**src/rtl/mul_pkg.sv**
```systemverilog
// rtl/mul_pkg.sv - shared types and sign/magnitude helpers for the multiplier operand stage
package mul_pkg;

    localparam int MUL_MAXW = 64;

    typedef enum logic [1:0] {
        S_A   = 2'd0,
        S_B   = 2'd1,
        S_OUT = 2'd2
    } op_state_e;

    // Operates on a zero-extended w-bit operand; returns {mag, sign} with sign in bit 0
    // so callers can truncate to (w+1) bits with a single cast.
    function automatic logic [MUL_MAXW:0] sm_mag(input logic [MUL_MAXW-1:0] x,
                                                 input int unsigned w);
        logic [MUL_MAXW-1:0] mask;
        logic [MUL_MAXW-1:0] mag;
        logic                sign;
        mask = {MUL_MAXW{1'b1}} >> (MUL_MAXW - w);
        sign = |(x & mask & ~(mask >> 1));
        mag  = sign ? ((~x + MUL_MAXW'(1)) & mask) : x;
        return {mag, sign};
    endfunction

    // map[k] = OR of all magnitude bits above k; zero-extension keeps the top bit 0.
    function automatic logic [MUL_MAXW-1:0] high_map(input logic [MUL_MAXW-1:0] mag);
        logic [MUL_MAXW-1:0] m;
        logic                seen;
        m    = '0;
        seen = 1'b0;
        for (int k = MUL_MAXW - 1; k >= 0; k--) begin
            m[k] = seen;
            seen = seen | mag[k];
        end
        return m;
    endfunction

endpackage

```
**src/rtl/mul_sm_conv.sv**
```systemverilog
// rtl/mul_sm_conv.sv - combinational two's-complement to sign+magnitude converter
module mul_sm_conv
    import mul_pkg::*;
#(
    parameter int BITS = 16
) (
    input  logic [BITS-1:0] data_i,
    output logic [BITS-1:0] mag_o,
    output logic            sign_o
);

    assign {mag_o, sign_o} = (BITS + 1)'(sm_mag(MUL_MAXW'(data_i), BITS));

endmodule

```
**src/rtl/mul_operand_stage.sv**
```systemverilog
// rtl/mul_operand_stage.sv - collects A then B, registers sign/magnitude pair and A high-bit map
// Optional zero_o output enabled by MUL_OPSTAGE_ZERO_FLAG_EN.
module mul_operand_stage
    import mul_pkg::*;
#(
    parameter int BITS = 16
) (
    input  logic            clk,
    input  logic            rst,
    input  logic            flush,
    input  logic            in_valid,
    output logic            in_ready,
    input  logic [BITS-1:0] in_data,
    output logic            out_valid,
    input  logic            out_ready,
    output logic [BITS-1:0] A_mag,
    output logic [BITS-1:0] B_mag,
    output logic [BITS-1:0] a_map,
    output logic            Sign_a,
    output logic            Sign_b
`ifdef MUL_OPSTAGE_ZERO_FLAG_EN
    ,
    output logic            zero_o
`endif
);

    op_state_e       state_q, state_d;
    logic [BITS-1:0] a_mag_q, b_mag_q, a_map_q;
    logic            sign_a_q, sign_b_q;
    logic [BITS-1:0] conv_mag;
    logic            conv_sign;
    logic            accept, cap_a, cap_b;

    mul_sm_conv #(.BITS(BITS)) u_conv (
        .data_i (in_data),
        .mag_o  (conv_mag),
        .sign_o (conv_sign)
    );

    always_comb begin
        state_d  = state_q;
        in_ready = 1'b1;
        if (state_q == S_OUT) begin
            in_ready = out_ready;
        end
        if (flush) begin
            in_ready = 1'b0;
        end
        accept = in_valid & in_ready;
        cap_a  = accept & (state_q != S_B);
        cap_b  = accept & (state_q == S_B);

        case (state_q)
            S_A:     if (accept) state_d = S_B;
            S_B:     if (accept) state_d = S_OUT;
            S_OUT:   if (out_ready) state_d = accept ? S_B : S_A;
            default: state_d = S_A;
        endcase
        if (flush) begin
            state_d = S_A;
        end
    end

    always_ff @(posedge clk) begin
        if (rst) begin
            state_q  <= S_A;
            a_mag_q  <= '0;
            b_mag_q  <= '0;
            a_map_q  <= '0;
            sign_a_q <= 1'b0;
            sign_b_q <= 1'b0;
        end else begin
            state_q <= state_d;
            if (cap_a) begin
                a_mag_q  <= conv_mag;
                sign_a_q <= conv_sign;
                a_map_q  <= BITS'(high_map(MUL_MAXW'(conv_mag)));
            end
            if (cap_b) begin
                b_mag_q  <= conv_mag;
                sign_b_q <= conv_sign;
            end
        end
    end

`ifdef MUL_OPSTAGE_ZERO_FLAG_EN
    logic zero_q;

    always_ff @(posedge clk) begin
        if (rst) begin
            zero_q <= 1'b0;
        end else if (cap_b) begin
            zero_q <= (a_mag_q == '0) | (conv_mag == '0);
        end
    end

    assign zero_o = zero_q;
`endif

    assign out_valid = (state_q == S_OUT);
    assign A_mag     = a_mag_q;
    assign B_mag     = b_mag_q;
    assign a_map     = a_map_q;
    assign Sign_a    = sign_a_q;
    assign Sign_b    = sign_b_q;

endmodule

```
**config.mk**
```make
export PLATFORM = ihp-sg13g2
export DESIGN_NAME = mul_operand_stage
export DESIGN_NICKNAME = d
export VERILOG_FILES = /design/src/rtl/mul_pkg.sv /design/src/rtl/mul_sm_conv.sv /design/src/rtl/mul_operand_stage.sv
export SDC_FILE = /design/constraint.sdc
export NUM_CORES = 1
export LEC_CHECK = 0
export BUFFER_PORTS_ARGS = -buffer_cell sg13g2_buf_1
export CAP_MARGIN = 30
export CORE_MARGIN = 24
export CORE_UTILIZATION = 54
export CTS_CLUSTER_SIZE = 5
export DETAILED_ROUTE_END_ITERATION = 6
export GPL_TIMING_DRIVEN = 0
export PLACE_DENSITY = 0.94
export SLEW_MARGIN = 30
export SYNTH_ARGS = -nofsm -noshare
export SYNTH_HDL_FRONTEND = slang
export SYNTH_SLANG_ARGS = --single-unit
```
**constraint.sdc**
```tcl
create_clock -name clk -period 1.6 [get_ports clk]
set_clock_uncertainty 0.05 [all_clocks]
set_input_delay 0.32 -clock clk [delete_from_list [all_inputs] [get_ports clk]]
set_output_delay 0.32 -clock clk [all_outputs]
set_load 0.01 [all_outputs]
```
* After elaboration in Yosys (flattened, before gate mapping)
Index checks and enable logic that the tools add are counted.
W data, S select, Z words.
** Operators by class
- Mux-type cells :: 8
- $add $sub $neg :: 1
- Bitwise gates (word level) :: 18
- Reduce and logical (&&, ||, !) cells :: 3
- Eq/ne operators :: 6
** Operator list (number)
- $add A16 B1 Y16 const B :: 1
- $mux W16 :: 1
- $not A16 Y16 :: 1
- $or A1 B1 Y1 :: 14
- $mux W2 :: 3
- $pmux W2 S3 :: 1
- $ne A2 B1 Y1 const B :: 2
- $ne A2 B2 Y1 const B :: 2
- $and A1 B1 Y1 :: 3
- $mux W1 :: 3
- $reduce_and A3 Y1 :: 1
- $eq A2 B1 Y1 const B :: 1
- $eq A2 B2 Y1 const B :: 1
- $logic_not A2 Y1 :: 1
- $reduce_or A2 Y1 :: 1
** Storage, ports and cells
- Word-level logic and storage cells :: 42
- Input bits :: 21
- Flip-flop bits (word level) :: 51
- Output and inout bits :: 52

* Logic depth before layout (Yosys ltp)
Gate-level depths: netlist of the first run.
- Depth in word-level cells :: 17
- Depth in mapped cells :: 7
- Mapped depth without buffers :: 5

* Hierarchy
A second synthesis of the first run with hierarchy kept.
** Second synthesis, totals
- Cell total of the unflattened synthesis :: 287
- Area, all modules :: 4681.1 sq um
** Modules (own cells, without submodules)
- mul_operand_stage :: times used 1, area an instance 4187.6 sq um, cells an instance 243, seq. area each 2449.4 sq um
- mul_sm_conv :: times used 1, area an instance 493.5 sq um, cells an instance 44, seq. area each 0.0 sq um

* Least setup slack after synthesis of the first run
OpenSTA, ideal clock, no wires.
- Kind :: input to register
- From :: input port in_data[0]
- To :: register a_map_q[1] (netlist: a_map[1])
- Stages on the path :: 6
- Required time :: 1418 ps
- Path buffers :: 1
- Setup slack :: 278 ps
- Library setup time :: 132 ps
- Data arrival time :: 1140 ps
- Cell sequence :: or3_1 > buf_1 > o21ai_1 > mux2_2 > nor3_1 > a21oi_1
** On the way
- Cells in the longest elaborated chain, start to end :: 16
** RTL lines
- start: declaration :: line mul_operand_stage.sv:13 : input logic [BITS-1:0] in_data,
- $not A16 Y16 (*) :: line mul_pkg.sv:21 : mag = sign ? ((~x + MUL_MAXW'(1)) & mask) : x;
- $add A16 B1 Y16 (*) :: line mul_pkg.sv:21
- $mux W16 (*) :: line mul_pkg.sv:21
- $or A1 B1 Y1 (12 in a row) :: line mul_pkg.sv:33 : seen = seen | mag[k];
- $or A1 B1 Y1 (*) :: line mul_pkg.sv:33
- end signal: assignment :: line mul_operand_stage.sv:77 : a_map_q <= BITS'(high_map(MUL_MAXW'(conv_mag)));
- end: declaration :: line mul_operand_stage.sv:28 : logic [BITS-1:0] a_mag_q, b_mag_q, a_map_q;
Mark *: on every way between the ends. The rest lies on a longest branch, timed or not.
A chain may end at the register's enable or synchronous reset.

* Final worst setup path of the first run
- From :: register state_q[0]
- To :: register a_mag_q[3] (netlist: A_mag[3])
** On the way
- Cells in the longest elaborated chain, start to end :: 5
- Elaborated cells on any way between the ends :: 6
- Those cells by class :: eq/ne: 2; mux: 2; bitwise: 2
** RTL lines
- start: declaration :: line mul_operand_stage.sv:27 : op_state_e state_q, state_d;
- start signal: assignment :: line mul_operand_stage.sv:73 : state_q <= state_d;
- $eq A2 B2 Y1 :: line mul_operand_stage.sv:43 : if (state_q == S_OUT) begin
- $mux W1 :: line mul_operand_stage.sv:43
- $mux W1 :: line mul_operand_stage.sv:46 : if (flush) begin
- $and A1 B1 Y1 :: line mul_operand_stage.sv:49 : accept = in_valid & in_ready;
- $and A1 B1 Y1 (*) :: line mul_operand_stage.sv:50 : cap_a = accept & (state_q != S_B);
- end signal: assignment :: line mul_operand_stage.sv:75 : a_mag_q <= conv_mag;
- end: declaration :: line mul_operand_stage.sv:28
Marks and branches as above.

==> impl_metrics.yaml, run 1 <==
placement:
  dp_hpwl_um: 9440
  placedCellCount: 446
  port_buffers: 71
  gp_congestion: 0.513
  pre_cts_slack_ns: -0.115
synthesis:
  synth_top_area_cell: "dfrbpq_1"
  ys.flop_type: "dfrbpq_1"
  synth_compound_area_share_pct: 13.0
  yosysMostFrequentCell: "dfrbpq_1"
  synth.area.top_cells: "dfrbpq_1 50%, nor2_1 7.1%, o21ai_1 6.1%, a21oi_1 5.8%, nand2_1 4.6%"
  yosysUniqueCellTypes: 39
  synth_top_area_share_pct: 50.3
  avgSynthCellArea_um2: 15.7
  ys_top_cells_by_count: "50 x dfrbpq_1, 48 x nor2_1, 33 x o21ai_1, 31 x a21oi_1, 31 x nand2_1"
  synth-seq-area-share_pct: 50.3
  syn_area_um2: 4870
  yosys_warnings: 1
  synth-xor-area-share_pct: 3.57
  synth.mux.area_fraction_pct: 1.60
  synth_comb_area_leader: "simple AND/OR/NAND/NOR gates"
  synth_seq_cells: 50
  synth-simple-area-share_pct: 26.8
  postSynthCellCount: 310
sta:
  holdWs_ns: 0.213
  rsz0062_at_grt: "no"
  finalHoldViolCount: 0
  worstMarginPinSlew_ns: 0.295
  min_period_ns: 1.47
  period_share_pct: 91.8
  relSlewSlack_pct: 88.3
  setup_viol: 0
  drv_slew: 0
  layout_setup_ws_ns: 0.131
  fmaxAchievable_mhz: 681
  fanout_violations: 0
clock_network:
  cts.sinks: 50
  cts_tree: "built"
  cts_made_buffers: 9
  clockBufferDepth: 2
  clk_latency_ns: 0.24
  path_clk_slew_ns: 0.05
  clockRootBuffer: "buf_4"
  htreeDepth: 3
finish:
  finish.utilization_pct: 70.3
  nets: 478
  final_layout_size_suffix_gt1_share_pct: 6.72
  n_antenna_cell: 0
  syn_to_final_growth_pct: 23.7
  layout.cells.non_filler: 461
min_path:
  worst_hold_path_type: "in -> reg"
global_routing:
  grt_max_degree: 9
  antenna_found_initial: 0
  grt_pass1_vias: 2573
  grt_overflow: 0
  grt_usage_pct: 7.84
  grt_pass1_wl_um: 17300
critical_path:
  worstPathRequired_ns: 1.65
  crit_path_max_fanout: 8
  start_kind: "flop"
  end_kind: "flop"
  worstSetupPathType: "reg -> reg"
  cp.arrival_ns: 1.52
drt:
  wl_metal3_um: 5030
  remaining_drc_errors: 0
  routed_wl_um: 11400
  vias: 2605
  drtIter0Drc: 244
  drt-wirelength-per-cell_um: 24.7
  ant_nets: 0
  viasPerCell: 5.65
  first_pass_iters: 4
  wl_metal2_um: 5780
  dr_wl_metal4_um: 576
pwr:
  p_leak_nw: 185
  power_mw: 2.57
  power_density_nw_per_um2: 426
  ir_drop_mv: 6.22
floorplanning:
  nWellTaps: 0
  start_util_pct: 56.8
  die_x_um: 143
  die_y_um: 143
  pin_count: 73
  rows: 24
  die-area_um2: 20400
  core_um2: 8580
run_status:
  status: "complete, no violations"
flow_run:
  max_cap_viol_count: 0
## sequential cells by signal (all words and copies together) (netlist names)
signal	cells
A_mag	16
B_mag	16
Sign_a	1
Sign_b	1
a_map	14
state_q	2
## where the power goes
part | switching (mW) | internal (mW)
Combinational | 0.180 | 0.100
Clock | 0.294 | 0.219
Sequential | 0.0184 | 1.76
## layout by cell type, fill, tap and decap left out, types with 3 or more instances in the layout
cell type,count
a21oi_1,31
dfrbpq_1,50
nand3_1,4
nand2_1,31
buf_2,4
nand4_1,4
mux2_2,3
nor2b_1,4
o21ai_1,33
nor4_1,4
xnor2_1,9
nor3_1,21
buf_1,98
nor2_1,48
or3_1,4
inv_1,13
xor2_1,3
buf_4,10
or2_1,4
nor3_2,4
tiehi,50
nand2b_1,5
and2_1,4
## metal layers
layer | vias up | part of all wire (%) | GRT usage [%]
Metal5 | - | 0 | 0
Metal4 | 0 | 5.1 | 0
Metal3 | 93 | 44 | 12.0
Metal2 | 1170 | 51 | 20.4
Metal1 | 1342 | - | -
## final cells by class
class,count,area (µm²)
Fill cell,426,2550
Sequential cell,50,2450
Multi-Input combinational cell,232,2190
Timing Repair Buffer,87,637
Tie cell,51,370
Buffer,18,172
Clock buffer,9,131
Inverter,8,45.4
Clock inverter,6,32.7
## cell families (layout without fill, tap and decap cells)
family / Yosys count / count (layout)
buffers and inverters: 26 / 128
DFF: 50 / 50
and+or+nand+nor: 148 / 148
xor gates and xnor gates: 12 / 12
other: 2 / 51
AOI/OAI and AO/OA: 68 / 68
muxes: 4 / 4
## metrics by stage
step	area (µm²)	setup TNS, ns
global route	6030	0
global placement	5740	-0.224
detailed placement	5860	-1.82
finish	6030	0
CTS	6020	0
floorplan	5230	0
## worst max-delay path: stages (launching register included)
cell,delay (ns)
dfrbpq_1,0.21
nor2b_1,0.09
nor2_1,0.10
and2_1,0.12
buf_4,0.09
buf_1,0.19
buf_1,0.16
buf_2,0.15
nor2_1,0.05
nor3_1,0.10
## path summary, 6_finish.rpt
| path | from | to | slack, ns | depth (start not counted) |
|---|---|---|---|---|
| max | state_q[0] | A_mag[3] | 0.13 | 9 |
| min | out_ready | state_q[0] | 0.21 | 3 |
| max reg2reg | state_q[0] | A_mag[3] | 0.13 | 9 |
| min reg2reg | B_mag[0] | B_mag[0] | 0.25 | 2 |
## timing repair
| item | CTS | global route |
|---|---|---|
| setup endpoints to repair | 0 | 7 |
| hold buffers | 0 | 0 |
| gates resized for setup | 0 | 3 |
| setup buffers | 0 | 0 |
| endpoints found under the hold margin | 0 | 0 |
No activity file was read; power rests on OpenSTA's default activity.
==> inputs of run 2 (changes only) <==
CAP_MARGIN = 20   (was 30)
SYNTH_HIERARCHICAL = 1   (was unset)
==> run 2 against run 1 <==
The run now ends with negative setup slack unresolved. Synthesized cell count shrank 7.4%. Register-to-register slack improved by 0.099 ns. Total power fell by 1.5%.
==> impl_metrics.yaml, run 2 <==
synthesis:
  yosys_warnings: 4
  synth_top_area_cell: "dfrbpq_1"
  postSynthCellCount: 287
  ys_top_cells_by_count: "50 x dfrbpq_1, 41 x a21oi_1, 38 x nand2_1, 27 x o21ai_1, 18 x nand3_1"
  synth.area.top_cells: "dfrbpq_1 52%, a21oi_1 7.9%, nand2_1 5.9%, o21ai_1 5.2%, xnor2_1 4.3%"
  yosysUniqueCellTypes: 30
  ys.flop_type: "dfrbpq_1"
  synth-seq-area-share_pct: 52.3
  avgSynthCellArea_um2: 16.3
  synth_seq_cells: 50
  syn_area_um2: 4680
  synth_top_area_share_pct: 52.3
  yosysMostFrequentCell: "dfrbpq_1"
clock_network:
  htreeDepth: 3
  clockRootBuffer: "buf_4"
  cts.hold.buffers_added: 0
  cts_tree: "built"
  cts_made_buffers: 9
  cts.sinks: 50
  path_clk_slew_ns: 0.05
  clockBufferDepth: 2
  clk_latency_ns: 0.23
finish:
  layout_common_cells: "118 x buf_1, 50 x tiehi, 49 x dfrbpq_1, 41 x a21oi_1, 38 x nand2_1"
  final_layout_size_suffix_gt1_share_pct: 7.84
  nets: 476
  final_common_cell: "buf_1"
  fill_cells: 366
  design_area_um2: 6140
  syn_to_final_growth_pct: 31.1
  n_antenna_cell: 0
  finish.utilization_pct: 76.2
critical_path:
  r2r-start: "state_q[0]"
  worstPathRequired_ns: 1.64
  cp.depth: 11
  crit_path_max_incr_delay_ns: 0.21
  worstSetupPathType: "in -> reg"
  cp_slowest_cell: "or4_1"
  critPathTopFamily: "simple AND/OR/NAND/NOR gates"
  crit_buf_inv: 3
  end_kind: "flop"
  r2r_cells: 7
  crit_path_max_fanout: 8
  cp.arrival_ns: 1.76
  path_cells: "buf_16, or4_1, or3_1, buf_8, o21ai_1, xnor2_1, nor4_2, nand2_2, nor4_2, buf_8, a221oi_1"
  crit_path_start: "in_data[3]"
  start_kind: "input port"
placement:
  pre_cts_slack_ns: -0.734
  gp_congestion: 0.526
  dp_hpwl_um: 9200
  port_buffers: 70
  dpl_cell_area_um2: 5680
global_routing:
  grt_pass1_vias: 2570
  grt_max_degree: 9
  grt_pass1_wl_um: 17300
  antenna_found_initial: 0
  grt_overflow: 0
  grt_usage_pct: 7.90
drt:
  first_pass_iters: 4
  drtIter0Drc: 220
  ant_nets: 0
  routed_wl_um: 11500
  vias: 2558
  viasPerCell: 5.57
  remaining_drc_errors: 0
  drt-wirelength-per-cell_um: 25.1
sta:
  fmaxAchievable_mhz: 582
  rsz0062_at_grt: "yes"
  min_period_ns: 1.72
  period_share_pct: 107
  fanout_violations: 0
  drv_slew: 0
  layout_setup_ws_ns: -0.119
  worstMarginPinSlew_ns: 0.405
  timing.setup.tns_ns: -0.907
  finalHoldViolCount: 0
  setup_viol: 11
  relSlewSlack_pct: 83.8
pwr:
  power_density_nw_per_um2: 413
  p_leak_nw: 151
  ir_drop_mv: 3.33
floorplanning:
  start_util_pct: 58.1
  pin_count: 73
  core_um2: 8050
  die_x_um: 141
  die-area_um2: 19900
  nWellTaps: 0
  die_y_um: 141
  rows: 23
flow_run:
  max_cap_viol_count: 0
min_path:
  min_from: "a_map[7]"
  worstHoldPathCells: 2
  worst_hold_path_type: "reg -> reg"
run_status:
  violations: "negative setup slack"
  status: "finished with violations"
run 2: cell types whose count changed in the layout (fill, tap and decap cells not counted), moves of 7 or more:
cell | previous run | this run
a21oi_1 | 31 | 41
buf_1 | 98 | 118
nand2_1 | 31 | 38
nand3_1 | 4 | 18
nor2_1 | 48 | 5
nor3_1 | 21 | 14
run 2: logic make-up after synthesis:
kind of cell | count (synthesis) | synth area share (%)
other | 2 | 0.310
buffers and inverters | 37 | 6.36
flip-flops | 50 | 52.3
AO/OA/AOI/OAI | 76 | 15.6
AND/OR/NAND/NOR | 107 | 20.8
XOR/XNOR | 15 | 4.65
run 2: cell type report:
type	count	area [µm²]	share of cell area [%]
clock buffers	9	131	2.13
multi-input cells	198	1930	31.5
inverters	11	59.9	0.975
clock inverters	6	32.7	0.532
flip-flops and latches	50	2450	39.9
plain buffers	25	223	3.64
tie cells	51	370	6.03
repair buffers	109	940	15.3
run 2: path summary, 6_finish.rpt:
check              endpoint  slack [ns]
setup reg to reg  B_mag[11]        0.23
hold reg to reg    a_map[7]        0.25
hold / removal     a_map[7]        0.25
setup / recovery   a_map[3]       -0.12
run 2: metrics by stage:
| step | cells | hold WS, ns | total power [mW] |
|---|---|---|---|
| after CTS | 448 | 0.246 | 2.54 |
| final | 459 | 0.247 | 2.53 |
| after floorplan | 336 | 0.244 | 1.93 |
| after global routing | 459 | 0.253 | 2.63 |
| after global placement | 406 | 0.228 | 2.02 |
| after detailed placement | 424 | 0.234 | 2.03 |
run 2: routing by layer:
metal	up-vias	wire length, µm	global-route usage (%)
Metal3	113	4870	11.9
Metal5	-	0	0
Metal1	1313	-	-
Metal4	2	669	0.0935
Metal2	1130	5960	20.7
run 2: what timing repair did:
action	4_1_cts	5_1_grt
gates cloned	0	0
pin swaps	9	9
resized for setup	11	6
setup buffers	11	13
setup endpoints to repair	17	16
run 2: report_power, final:
part           switching, mW  internal (mW)
clock                  0.276          0.219
combinational          0.165          0.104
sequential            0.0175           1.75
total                  0.458           2.07
run 2: worst register-to-register path, delay by kind of cell (launching register included):
family,cells,stage delay [ns]
flip-flops,1,0.24
AND/OR/NAND/NOR,3,0.36
AO/OA/AOI/OAI,1,0.09
buffers and inverters,3,0.50
==> inputs of run 3 (changes only) <==
CORE_MARGIN = 20   (was 24)
RECOVER_POWER = 25   (was unset)
==> run 3 against run 2 <==
The flow still finishes with violations (negative setup slack). Flip-flop and latch count did not move. Die area fell by 11%. Clock power rose by 3%. Wire length rose by 1.2%. Register-to-register slack barely moved. Combinational power rose by 4%. Global-route usage rose by 0.95 points. Clock-buffer cell count did not move. Utilization rose by 1.1 points. Worst hold slack improved by 0.0030 ns. First-iteration DRC count fell by 16%. Largest cell class unchanged.
==> impl_metrics.yaml, run 3 (synthesis gave the netlist of run 2 again) <==
run_status:
  status: "finished with violations"
  violations: "negative setup slack"
sta:
  setup_viol: 11
  layout_setup_ws_ns: -0.182
  drv_slew: 0
  relSlewSlack_pct: 89.5
  period_share_pct: 111
  fmaxAchievable_mhz: 561
  min_period_ns: 1.78
  worstMarginPinSlew_ns: 0.265
  rsz0062_at_grt: "yes"
  finalHoldViolCount: 0
  fanout_violations: 0
critical_path:
  path_cells: "buf_16, or4_1, or3_1, buf_8, o21ai_1, xnor2_1, nor4_2, nand2_2, nor4_2, buf_8, a221oi_1"
  reg2reg_slack_ns: 0.23
  start_kind: "input port"
  end_kind: "flop"
  cp.arrival_ns: 1.83
  cp_slowest_cell: "nor4_2"
  crit_buf_inv: 3
  crit_path_max_incr_delay_ns: 0.23
  worstPathRequired_ns: 1.65
  worstSetupPathType: "in -> reg"
  critPathTopFamily: "simple AND/OR/NAND/NOR gates"
  crit_path_max_fanout: 8
global_routing:
  grt_pass1_wl_um: 17200
  grt_max_degree: 9
  grt_pass1_vias: 2604
  antenna_found_initial: 0
  grt_usage_pct: 8.85
  grt_overflow: 0
drt:
  drtIter0Drc: 185
  wl_metal2_um: 5840
  vias: 2645
  ant_nets: 0
  routed_wl_um: 11600
  dr_wl_metal4_um: 1030
  drt-wirelength-per-cell_um: 25.2
  remaining_drc_errors: 0
  first_pass_iters: 4
  viasPerCell: 5.71
  wl_metal3_um: 4780
floorplanning:
  nWellTaps: 0
  die-area_um2: 17700
  die_x_um: 133
  start_util_pct: 58.1
  pin_count: 73
  die_y_um: 133
  core_um2: 8050
  rows: 23
pwr:
  combPwrFrac_pct: 11.0
  power_mw: 2.56
  p_clk_share_pct: 19.9
  p_seq_share_pct: 69.1
  p_leak_nw: 148
  switching_share_pct: 18.7
  power_density_nw_per_um2: 411
  p_int_mw: 2.08
  switchingPower_uw: 478
  ir_drop_mv: 3.84
finish:
  layout.cells.non_filler: 463
  nets: 480
  design_area_um2: 6230
  final_common_cell: "buf_1"
  syn_to_final_growth_pct: 33.0
  fill_cells: 360
  finish.utilization_pct: 77.3
  final_layout_size_suffix_gt1_share_pct: 8.64
  n_antenna_cell: 0
  layout_common_cells: "121 x buf_1, 50 x dfrbpq_1, 50 x tiehi, 41 x a21oi_1, 38 x nand2_1"
clock_network:
  htreeDepth: 3
  clk_latency_ns: 0.23
  clockBufferDepth: 2
  clockRootBuffer: "buf_4"
  cts_made_buffers: 9
  cts.sinks: 50
  cts_tree: "built"
  path_clk_slew_ns: 0.06
  cts.hold.buffers_added: 0
placement:
  dp_hpwl_um: 8970
  gp_congestion: 0.506
  placedCellCount: 424
  port_buffers: 70
  dpl_cell_area_um2: 5680
min_path:
  worst_hold_path_type: "reg -> reg"
flow_run:
  max_cap_viol_count: 0
==> run 3: changes by cell type in the layout (fill, tap and decap cells not counted), sizes merged <==
cell / delta
buf: +4
==> run 3: final cells by class <==
class / instances / area, µm² / area share, %
Sequential cell: 50 / 2450 / 39.3
Clock inverter: 6 / 32.7 / 0.525
Inverter: 11 / 59.9 / 0.962
Multi-Input combinational cell: 198 / 1970 / 31.6
Buffer: 25 / 223 / 3.58
Clock buffer: 9 / 131 / 2.10
Timing Repair Buffer: 113 / 992 / 15.9
Tie cell: 51 / 370 / 5.95
==> run 3: power by group through the flow <==
stage | registers (mW) | logic (mW) | clock network [mW]
after floorplan | 1.80 | 0.133 | 0
after global placement | 1.79 | 0.225 | 0
after detailed placement | 1.79 | 0.240 | 0
after CTS | 1.77 | 0.265 | 0.513
after global routing | 1.77 | 0.309 | 0.562
final | 1.77 | 0.281 | 0.509
==> run 3: path summary, 6_finish.rpt <==
check | startpoint | end | cells past startpoint
min reg2reg | a_map[11] | a_map[11] | 2
max | in_data[2] | a_map[3] | 11
max reg2reg | state_q[1] | A_mag[8] | 8
min | a_map[11] | a_map[11] | 2
==> run 3: what timing repair did <==
item / in CTS / in global routing
hold endpoints to repair: 0 / 0
endpoints found under the setup margin: 16 / 18
pin swaps: 11 / 18
gates resized for setup: 12 / 12
setup buffers: 20 / 12
==> run 3: metrics by stage <==
step,hold WS (ns),setup TNS [ns],worst slack (ns)
final,0.250,-1.67,-0.182
after global placement,0.228,-5.94,-0.568
after floorplan,0.244,-1.74,-0.215
after CTS,0.239,-0.905,-0.106
after global routing,0.239,-2.13,-0.230
after detailed placement,0.235,-10.56,-0.748
==> run 3: tightest hold or removal path: stages (launching register included) <==
cell and delay (ns):
dfrbpq_1 0.19, a21oi_1 0.04, nor3_1 0.04
==> run 3: per-layer routing <==
layer,up-vias,share of wire [%],global-route usage (%)
Metal5,-,0,0
Metal4,0,8.9,0.453
Metal3,138,41,12.7
Metal2,1185,50,23.7
Metal1,1322,-,-
